[config.mk]
export PLATFORM = ihp-sg13g2
export DESIGN_NAME = fetch_stage
export DESIGN_NICKNAME = d
export VERILOG_FILES = /design/src/rtl/fetch_stage.sv
export SDC_FILE = /design/constraint.sdc
export NUM_CORES = 1
export LEC_CHECK = 0
export BUFFER_PORTS_ARGS = -buffer_cell sg13g2_buf_2
export CAP_MARGIN = 20
export CELL_PAD_IN_SITES_DETAIL_PLACEMENT = 0
export CELL_PAD_IN_SITES_GLOBAL_PLACEMENT = 1
export CORE_MARGIN = 35
export CORE_UTILIZATION = 30
export DETAILED_ROUTE_END_ITERATION = 6
export HOLD_SLACK_MARGIN = 0.06
export PLACE_DENSITY = 0.57
export SYNTH_ARGS = -nofsm -noshare
export SYNTH_HDL_FRONTEND = slang
export SYNTH_SLANG_ARGS = --single-unit
[constraint.sdc]
create_clock -name clk -period 1.7 [get_ports clk]
set_clock_uncertainty 0.05 [all_clocks]
set_input_delay 0.34 -clock clk [delete_from_list [all_inputs] [get_ports clk]]
set_output_delay 0.34 -clock clk [all_outputs]
set_load 0.005 [all_outputs]
[src/rtl/fetch_stage.sv]
// Instruction-fetch stage: sequential PC, one outstanding memory request at a time,
// fetched word delivered to decode as a one-cycle pulse with NOP bubbles otherwise.
module fetch_stage #(
    parameter logic [31:0] RESET_PC = 32'h0000_0000,
    parameter logic [31:0] NOP_INST = 32'h0000_0013
) (
    input  logic        clk,
    input  logic        rst_n,
    output logic [31:0] reg_pc,
    output logic [31:0] inst,
    output logic        mem_start,
    input  logic        mem_ready,
    output logic [31:0] mem_addr,
    input  logic [31:0] mem_data,
    input  logic        mem_data_valid,
    output logic        dbg_state
);

    // Memory handshake: a request is issued by a one-cycle mem_start pulse while
    // mem_ready is high; the answer is the first mem_data_valid cycle after it,
    // and mem_addr stays stable for the whole time the request is outstanding.
    typedef enum logic {
        S_ISSUE = 1'b0,
        S_WAIT  = 1'b1
    } state_t;

    localparam logic [31:0] PC_INIT = {RESET_PC[31:2], 2'b00};

    state_t      r_state;
    state_t      w_state_nxt;
    logic [31:0] r_pc;
    logic [31:0] r_reg_pc;
    logic [31:0] r_inst;
    logic        r_mem_start;
    logic [31:0] r_mem_addr;

    logic        w_issue;
    logic        w_deliver;
    logic [31:0] w_pc_nxt;
    logic [31:0] w_reg_pc_nxt;
    logic [31:0] w_inst_nxt;
    logic        w_mem_start_nxt;
    logic [31:0] w_mem_addr_nxt;

    assign w_issue   = (r_state == S_ISSUE) && mem_ready;
    assign w_deliver = (r_state == S_WAIT) && mem_data_valid;

    always_ff @(posedge clk) begin
        if (!rst_n) begin
            r_state     <= S_ISSUE;
            r_pc        <= PC_INIT;
            r_reg_pc    <= PC_INIT;
            r_inst      <= NOP_INST;
            r_mem_start <= 1'b0;
            r_mem_addr  <= PC_INIT;
        end else begin
            r_state     <= w_state_nxt;
            r_pc        <= w_pc_nxt;
            r_reg_pc    <= w_reg_pc_nxt;
            r_inst      <= w_inst_nxt;
            r_mem_start <= w_mem_start_nxt;
            r_mem_addr  <= w_mem_addr_nxt;
        end
    end

    always_comb begin
        w_state_nxt = r_state;
        case (r_state)
            S_ISSUE: if (mem_ready)      w_state_nxt = S_WAIT;
            S_WAIT:  if (mem_data_valid) w_state_nxt = S_ISSUE;
            default:                     w_state_nxt = S_ISSUE;
        endcase
    end

    // Valid arriving in ISSUE (stale or premature) never reaches decode.
    always_comb begin
        w_mem_start_nxt = w_issue;
        w_mem_addr_nxt  = w_issue ? r_pc : r_mem_addr;
        w_inst_nxt      = w_deliver ? mem_data : NOP_INST;
        w_reg_pc_nxt    = w_deliver ? r_pc : r_reg_pc;
        w_pc_nxt        = w_deliver ? r_pc + 32'd4 : r_pc;
    end

    assign reg_pc    = r_reg_pc;
    assign inst      = r_inst;
    assign mem_start = r_mem_start;
    assign mem_addr  = r_mem_addr;
    assign dbg_state = r_state;

endmodule

# ---- Yosys cells after proc, flatten, opt, wreduce, memory -nomap -nowiden
# Index checks and enable logic that the tools add are counted.
dict set report word_totals {
  ff_bits 130
  out_inout_bits 98
  wordCells 14
}
dict set report op_classes {
  muxes 3
  addsub 1
  n_reduce_logical 3
  bitwise 1
}
# op count
set op_table {}
lappend op_table {{32-bit by 3-bit adder with 32-bit output (second input constant)} 1}
lappend op_table {{1-bit logical AND} 2}
lappend op_table {{1-bit 2-to-1 mux} 2}
lappend op_table {{1-bit case mux with 2 select lines} 1}
lappend op_table {{2-bit AND reduction} 1}
lappend op_table {{1-bit inverter} 1}

# ---- Logic depth before layout (Yosys ltp)
# Gate-level depths: netlist (run 1).
dict set report logic_depth {
  ltp_word 2
  mapped_depth 7
  depth_no_buf 4
}

# ---- Least setup slack after synthesis (run 1)
# No wires, ideal clock.
dict set report synth_path {
  path_type {input -> register}
  start {input mem_data_valid}
  end {register r_pc[26]}
  arrival_time_ps 1239
  path_stages 7
  path_slack_ps 289
  path_cell_list {buf_8 -> and4_1 -> buf_8 -> nand4_1 -> buf_4 -> nor4_2 -> mux2_1}
}
dict set report synth_via {
  elab_chain_len 1
}
# element line_no
set synth_rtl {}
lappend synth_rtl {{start, declared} 15} ;# input logic mem_data_valid,
lappend synth_rtl {{1-bit logical AND} 46} ;# assign w_deliver = (r_state == S_WAIT) && mem_data_valid;
lappend synth_rtl {{end signal, assigned} 58} ;# r_pc <= w_pc_nxt;
lappend synth_rtl {{end, declared} 31} ;# logic [31:0] r_pc;
# Every way passes these cells.
# A chain may end at the register's enable or synchronous reset.

# ---- Worst setup path after layout (run 1)
dict set report layout_path {
  start {register r_pc[7]}
  end {register r_pc[25]}
}
dict set report layout_via {
  elab_chain_len 1
}
# element line_no
set layout_rtl {}
lappend layout_rtl {{32-bit by 3-bit adder with 32-bit output} 81} ;# w_pc_nxt = w_deliver ? r_pc + 32'd4 : r_pc;
# Every way passes these cells.

==> results of run 1 <==
## Yosys cell counts
library cell | n | area, sq um
tielo | 1 | 7.258
and4_2 | 1 | 16.33
nor2_1 | 41 | 297.6
nor3_1 | 7 | 63.50
dfrbpq_1 | 124 | 6075
tiehi | 1 | 7.258
a21oi_1 | 39 | 353.8
nor4_2 | 3 | 65.32
nor4_1 | 7 | 76.20
buf_2 | 7 | 63.50
buf_8 | 3 | 70.76
mux2_1 | 40 | 725.8
nand2b_1 | 5 | 45.36
and2_1 | 71 | 644.1
inv_1 | 6 | 32.66
nand2_1 | 44 | 319.3
nand3_1 | 35 | 317.5
and4_1 | 2 | 29.03
nand4_1 | 8 | 87.09
xnor2_1 | 3 | 43.55
buf_4 | 4 | 58.06
or3_1 | 3 | 38.10
and3_1 | 3 | 38.10
xor2_1 | 9 | 130.6
o21ai_1 | 3 | 27.22
buf_1 | 32 | 232.2
## timing repair
action / 4_1_cts / 5_1_grt
setup buffers: 0 / 0
hold buffers: 30 / 0
endpoints found under the hold margin: 30 / 0
## final cells by class
cell class | instances | area [sq um]
fill | 1952 | 18200
sequential | 124 | 6075
multi-input combinational | 324 | 3319
timing repair buffer | 213 | 2065
clock buffer | 49 | 1504
tie | 128 | 929.0
inverter | 6 | 32.66
clock inverter | 4 | 21.77
## sequential cells by signal, summed over array words and instances (netlist names)
name / flops
inst: 32
mem_start: 1
r_pc: 30
reg_pc: 30
dbg_state: 1
mem_addr: 30
## power by group
group / total, mW / switching [mW] / internal, mW
registers: 3.97 / 0.00482 / 3.97
logic: 0.235 / 0.126 / 0.109
clock network: 3.89 / 1.10 / 2.79
## routing by layer
metal	share of wire, %	vias up	global-route usage (%)
Metal1	-	2338	-
Metal2	47	1872	10.78
Metal3	53	16	9.288
Metal5	0	-	0
Metal4	0.12	0	0
## worst paths after layout
kind / endpoint / slack, ns / cells past startpoint
worst max-delay path: r_pc[25] / 0.23 / 5
worst min-delay path: inst[1] / 0.09 / 2
worst min register to register: reg_pc[28] / 0.24 / 2
worst max register to register: r_pc[25] / 0.23 / 5
## worst reg2reg max path, delay by kind of cell (launching register included)
| kind | cells | stage delay (ns) |
|---|---|---|
| simple gates | 3 | 0.64 |
| mux | 1 | 0.20 |
| buf+inv | 1 | 0.21 |
| flops | 1 | 0.25 |
## per-stage QoR
stage               util (%)  std cells  area [sq um]  setup slack (ns)
floorplan                  -        628         10780            0.2888
global placement       37.11        765         11930            0.1701
detailed placement     37.11        765         11930            0.1544
CTS                    43.38        848         13950            0.1870
global route           43.38        848         13950           0.09645
finish                 43.38        848         13950            0.2299
## cells by family after synthesis
logic type	after synthesis	synth area share, %
AND/OR/NAND/NOR	230	20.65
other	2	0.1471
XOR/XNOR	12	1.766
AO/OA/AOI/OAI	42	3.862
multiplexers	40	7.357
buffers and inverters	52	4.635
flip-flops	124	61.58
==> parameters.txt, run 1 <==
Parameter                              Value

Critical path
  Critical Path Start Type ... flip-flop
  CP Capture Type ... flip-flop
  Worst setup path category ... flip-flop to flip-flop
  Delay contributed by the slowest stage of the critical path ... 0.25 ns
  Cell-by-cell listing of the critical path ... and4_2 -> nand4_1 -> buf_1 -> nor4_1 -> mux2_1
  Data required time at the worst endpoint ... 1.90 ns
  Top delay family on crit path ... simple AND/OR/NAND/NOR gates
  Critical path startpoint ... r_pc[7]
  Sum of buffers and inverters on the critical path ... 1
  Endpoint arrival time on the critical path ... 1.67 ns
  Maximum fanout along the worst path ... 8
  Startpoint of the lowest-slack register-to-register path ... r_pc[7]
  Library cell contributing the largest single delay on the critical path ... dfrbpq_1

STA
  Sum of negative setup slack ... 0 ns
  Tmin final ... 1.470 ns
  Final hold violation count ... 0
  Final count of negative-setup-slack endpoints ... 0
  Pins over their fanout limit ... 1
  Top achievable clock speed ... 680.2 MHz
  Setup repair after global routing missed its margin ... false
  Final-report max-slew violation count ... 0
  WHS ... 0.08685 ns
  Measured slew at the worst slew-check pin ... 0.2700 ns
  Fraction of the cycle the final worst path needs ... 86.48%
  Max-slew headroom at the worst pin ... 89.23%

Layout
  Fraction of layout instances using a drive strength above 1 ... 21.93%
  Number of antenna cells inserted ... 0
  Top library cells by usage in the layout, fill and taps aside ... buf_2 (132), dfrbpq_1 (124), tiehi (124)
  Most frequent standard cell in the layout excluding fill and tap cells ... buf_2
  Final layout net count ... 882
  Layout Area Growth over Synthesis ... 41.36%

Route
  Total routed wire length on the Metal2 layer ... 11030 um
  Post-detailed-routing wire length ... 23590 um
  Metal4 WL ... 28 um
  Metal3 WL post-DR ... 12530 um
  DR vias ... 4226
  Remaining antenna violation count after routing ... 0
  DRC violations left ... 0
  Initial detailed-routing violation count ... 131
  Number of iterations in the first detailed-routing pass ... 4
  Wire length per cell after detailed routing ... 27.82 um
  Detailed-route vias per instance ... 4.983

Logic synthesis
  Number of storage elements in the synthesis netlist ... 124
  Cell area after synthesis ... 0.009865 sq mm
  Post-Syn Area per Cell ... 19.65 sq um
  Post-synthesis cell type count ... 26
  Sequential element share of the synthesized area ... 61.58%
  Cell count after synthesis ... 502
  Synth Warn # ... 1

Power
  PnR Total Power ... 8.104 mW
  Static Leakage ... 1224 nW
  Max rail drop VDD ... 5.644 mV
  Power per standard cell area ... 581.1 mW/mm^2

Floorplan
  Core box area ... 0.03215 sq mm
  Height of the die ... 251.3 um
  Effective utilization at floorplan ... 30.68%
  Count of inserted tapcells ... 0
  Std-Cell Rows ... 47
  Die Span X ... 251.3 um
  Top-level I/O count ... 134
  Die area ... 0.06317 sq mm

Placement
  Port Buffers ... 129
  Final weighted congestion of routability-driven global placement ... 0.5770
  Placed wire-length estimate after detailed placement ... 18370 um

Clock tree
  CTS Sinks ... 124
  Clock transition at path regs ... 0.02 ns
  CTS root buf ... buf_8
  TritonCTS Buffers ... 49
  Post-cts repair resize count ... 0
  TritonCTS clock tree ... built
  CTS H-tree depth ... 5
  Buffer levels on the longest clock path ... 3
  Clock latency at the later pin of the worst-skew pair ... 0.37 ns

Min path
  Hold path startpoint ... mem_data[1]
  Min-Delay Path Class ... primary input to flip-flop

GRT
  Sum of overflow across all layers after global routing ... 0
  Number of antenna violations at the first check in global routing ... 0
  Pin count of the biggest net entering global routing ... 17
  Via count of the first global-routing pass ... 4664
  GRT Util Overall ... 4.990%
  Global-route wire length before repair ... 34440 um

Status
  Violations in the final reports ... fanout limit
  Outcome ... finished with violations

Job
  Maximum Capacitance Violations ... 0
Note: power is estimated with default switching activity, not from simulation.
==> run 2, diff against run 1 <==
==> constraint.sdc (replaced) <==
create_clock -name clk -period 1.4 [get_ports clk]
set_clock_uncertainty 0.05 [all_clocks]
set_input_delay 0.42 -clock clk [delete_from_list [all_inputs] [get_ports clk]]
set_output_delay 0.42 -clock clk [all_outputs]
set_load 0.005 [all_outputs]
==> run 2 against run 1 <==
Compared with the run above:
- the flow still finishes with violations (fanout limit)
- sequential share of layout area grew 0.44 points
- combinational power up 6%
- wire length shrank 0.59%
- critical path type is now flip-flop to primary output
- largest cell class unchanged
- largest power group unchanged
==> parameters.txt, run 2 (synthesis gave the netlist of run 1 again) <==
Parameter                              Value

Status
  Outcome ... finished with violations
  Violations in the final reports ... fanout limit

Layout
  Final layout net count ... 885 (+0.34%)
  Most frequent standard cell in the layout excluding fill and tap cells ... buf_2
  Flip-flop count of the largest register after layout ... 32 (unchanged)
  Fraction of layout instances using a drive strength above 1 ... 23.62% (+1.7 points)
  Top library cells by usage in the layout, fill and taps aside ... buf_2 (138), dfrbpq_1 (124), tiehi (124)
  Utilization after layout ... 42.94% (-0.43 points)
  Layout Area Growth over Synthesis ... 39.95%
  Number of antenna cells inserted ... 0 (unchanged)
  Non-filler instance count after layout ... 851 (+0.35%)

STA
  Final count of negative-setup-slack endpoints ... 0 (unchanged)
  Setup repair after global routing missed its margin ... false
  Final hold violation count ... 0 (unchanged)
  Top achievable clock speed ... 778.2 MHz
  Final-report max-slew violation count ... 0 (unchanged)
  Fin worst setup slack ... 0.1150 ns (-0.1149 ns)
  Measured slew at the worst slew-check pin ... 0.2041 ns (-0.06589 ns)
  Sum of negative setup slack ... 0 ns (unchanged)
  Fraction of the cycle the final worst path needs ... 91.79%
  Max-slew headroom at the worst pin ... 91.86% (+2.6 points)
  Pins over their fanout limit ... 1 (unchanged)
  Tmin final ... 1.285 ns

Clock tree
  CTS Sinks ... 124 (unchanged)
  Buffer levels on the longest clock path ... 3 (unchanged)
  Clock transition at path regs ... 0.02 ns (about the same)
  TritonCTS clock tree ... built
  TritonCTS Buffers ... 49 (unchanged)
  CTS H-tree depth ... 5 (unchanged)
  Cts-stage hold buffer count ... 0 (-100%)
  Clock latency at the later pin of the worst-skew pair ... 0.37 ns (about the same)
  CTS root buf ... buf_8

Min path
  Hold path startpoint ... mem_data[19]
  Min-Delay Path Class ... primary input to flip-flop
  Endpoint of the worst hold path ... inst[19]
  Number of cells on the worst hold path ... 2 (unchanged)

Route
  Initial detailed-routing violation count ... 128 (-2.3%)
  Detailed-route vias per instance ... 4.885 (-2.0%)
  Number of iterations in the first detailed-routing pass ... 4 (unchanged)
  DRC violations left ... 0 (unchanged)
  Post-detailed-routing wire length ... 23450 um (-0.59%)
  Remaining antenna violation count after routing ... 0 (unchanged)
  Wire length per cell after detailed routing ... 27.56 um (-0.94%)
  DR vias ... 4157 (-1.6%)

Power
  Int Power ... 8.311 mW (+21%)
  Power share of the sequential group ... 49.2% (+0.2 points)
  Static Leakage ... 1227 nW (+0.23%)
  Power per standard cell area ... 710.4 mW/mm^2 (+22%)
  Psw ... 1.496 mW (+21%)
  Max rail drop VDD ... 5.687 mV (+0.78%)
  Combinational Power Share ... 2.5% (-0.4 points)
  Fraction of power consumed by the clock network ... 48.3% (+0.2 points)
  Switching share of power ... 15.25% (+0.032 points)

Critical path
  Maximum fanout along the worst path ... 6 (-2)
  Startpoint of the lowest-slack register-to-register path ... r_pc[3]
  CP Capture Type ... primary output
  Library cell contributing the largest single delay on the critical path ... dfrbpq_1
  Delay contributed by the slowest stage of the critical path ... 0.18 ns (-0.07 ns)
  Worst setup path category ... flip-flop to primary output
  Cell-by-cell listing of the critical path ... buf_4 -> buf_8 -> buf_2
  Critical Path Start Type ... flip-flop
  RR Endpoint ... r_pc[25]
  Endpoint arrival time on the critical path ... 0.81 ns (-0.86 ns)
  Data required time at the worst endpoint ... 0.93 ns (-0.97 ns)
  Reg2Reg Depth ... 5 (unchanged)
  Reg2Reg Setup Slack ... 0.12 ns (-0.11 ns)

Floorplan
  Die Span X ... 251.3 um (unchanged)
  Die area ... 0.06317 sq mm (unchanged)
  Top-level I/O count ... 134 (unchanged)
  Count of inserted tapcells ... 0 (unchanged)
  Height of the die ... 251.3 um (unchanged)
  Effective utilization at floorplan ... 30.68% (unchanged)
  Core box area ... 0.03215 sq mm (unchanged)
  Std-Cell Rows ... 47 (unchanged)

Job
  Maximum Capacitance Violations ... 0 (unchanged)

Placement
  Placement Setup Slack ... -0.1038 ns (-0.2582 ns)
  Final weighted congestion of routability-driven global placement ... 0.5763 (-0.12%)
  Port Buffers ... 129 (unchanged)
  Number of instances in the placed design ... 798 (+4.3%)
  Placed wire-length estimate after detailed placement ... 18940 um (+3.1%)

GRT
  GRT Util Overall ... 4.933% (-0.056 points)
  Sum of overflow across all layers after global routing ... 0 (unchanged)
  Number of antenna violations at the first check in global routing ... 0 (unchanged)
  Metal3 Usage GRT ... 9.238% (-0.049 points)
  Pin count of the biggest net entering global routing ... 17 (unchanged)
  GRT busiest layer ... Metal2
  Global-route track usage on Metal4 ... 0% (unchanged)
  Via count of the first global-routing pass ... 4528 (-2.9%)
  Global-route wire length before repair ... 33930 um (-1.5%)
  Global routing usage on Metal2 ... 10.58% (-0.19 points)
[run 2: cell type report]
class                           instances  area [sq um]
Clock buffer                           49          1504
Inverter                                6         32.66
Multi-Input combinational cell        324          3340
Clock inverter                          4         21.77
Timing Repair Buffer                  216          1903
Fill cell                            1970         18340
Sequential cell                       124          6075
Tie cell                              128         929.0
[run 2: power groups by stage]
stage | Combinational, mW | Clock [mW] | Sequential [mW]
floorplan | 0.146 | 0 | 4.86
global route | 0.281 | 5.01 | 4.82
finish | 0.250 | 4.73 | 4.82
global placement | 0.240 | 0 | 4.86
CTS | 0.244 | 4.81 | 4.82
detailed placement | 0.242 | 0 | 4.86
[run 2: critical path: cells and delay by family, from the launching register on]
family,cells,cell delay (ns)
buf+inv,3,0.26
flops,1,0.18
[run 2: what timing repair did]
item / in CTS / in global routing
pin swaps: 0 / 0
endpoints found under the setup margin: 1 / 1
setup buffers: 0 / 0
endpoints found under the hold margin: 0 / 0
resized for setup: 2 / 2
[run 2: worst max-delay path by stage]
stage | startpoint | to | slack [ns]
after detailed placement | mem_data_valid | r_pc[25] | -0.10
after CTS | dbg_state | dbg_state | 0.05
after global routing | r_pc[3] | r_pc[25] | 0.02
after global placement | mem_data_valid | r_pc[22] | -0.09
after floorplan | mem_data_valid | r_pc[21] | -0.07
final | dbg_state | dbg_state | 0.12
[run 2: through the flow]
stage | hold slack (ns) | power, mW | area [sq um]
floorplan | 0.2355 | 5.008 | 10820
finish | 0.1477 | 9.808 | 13810
global placement | 0.2410 | 5.100 | 12260
CTS | 0.1229 | 9.881 | 13790
global route | 0.1035 | 10.11 | 13810
detailed placement | 0.2423 | 5.103 | 12260
[run 2: routing by layer]
| layer | vias up | wire [um] |
|---|---|---|
| Metal4 | 0 | 28 |
| Metal5 | - | 0 |
| Metal1 | 2347 | - |
| Metal3 | 6 | 12310 |
| Metal2 | 1804 | 11120 |
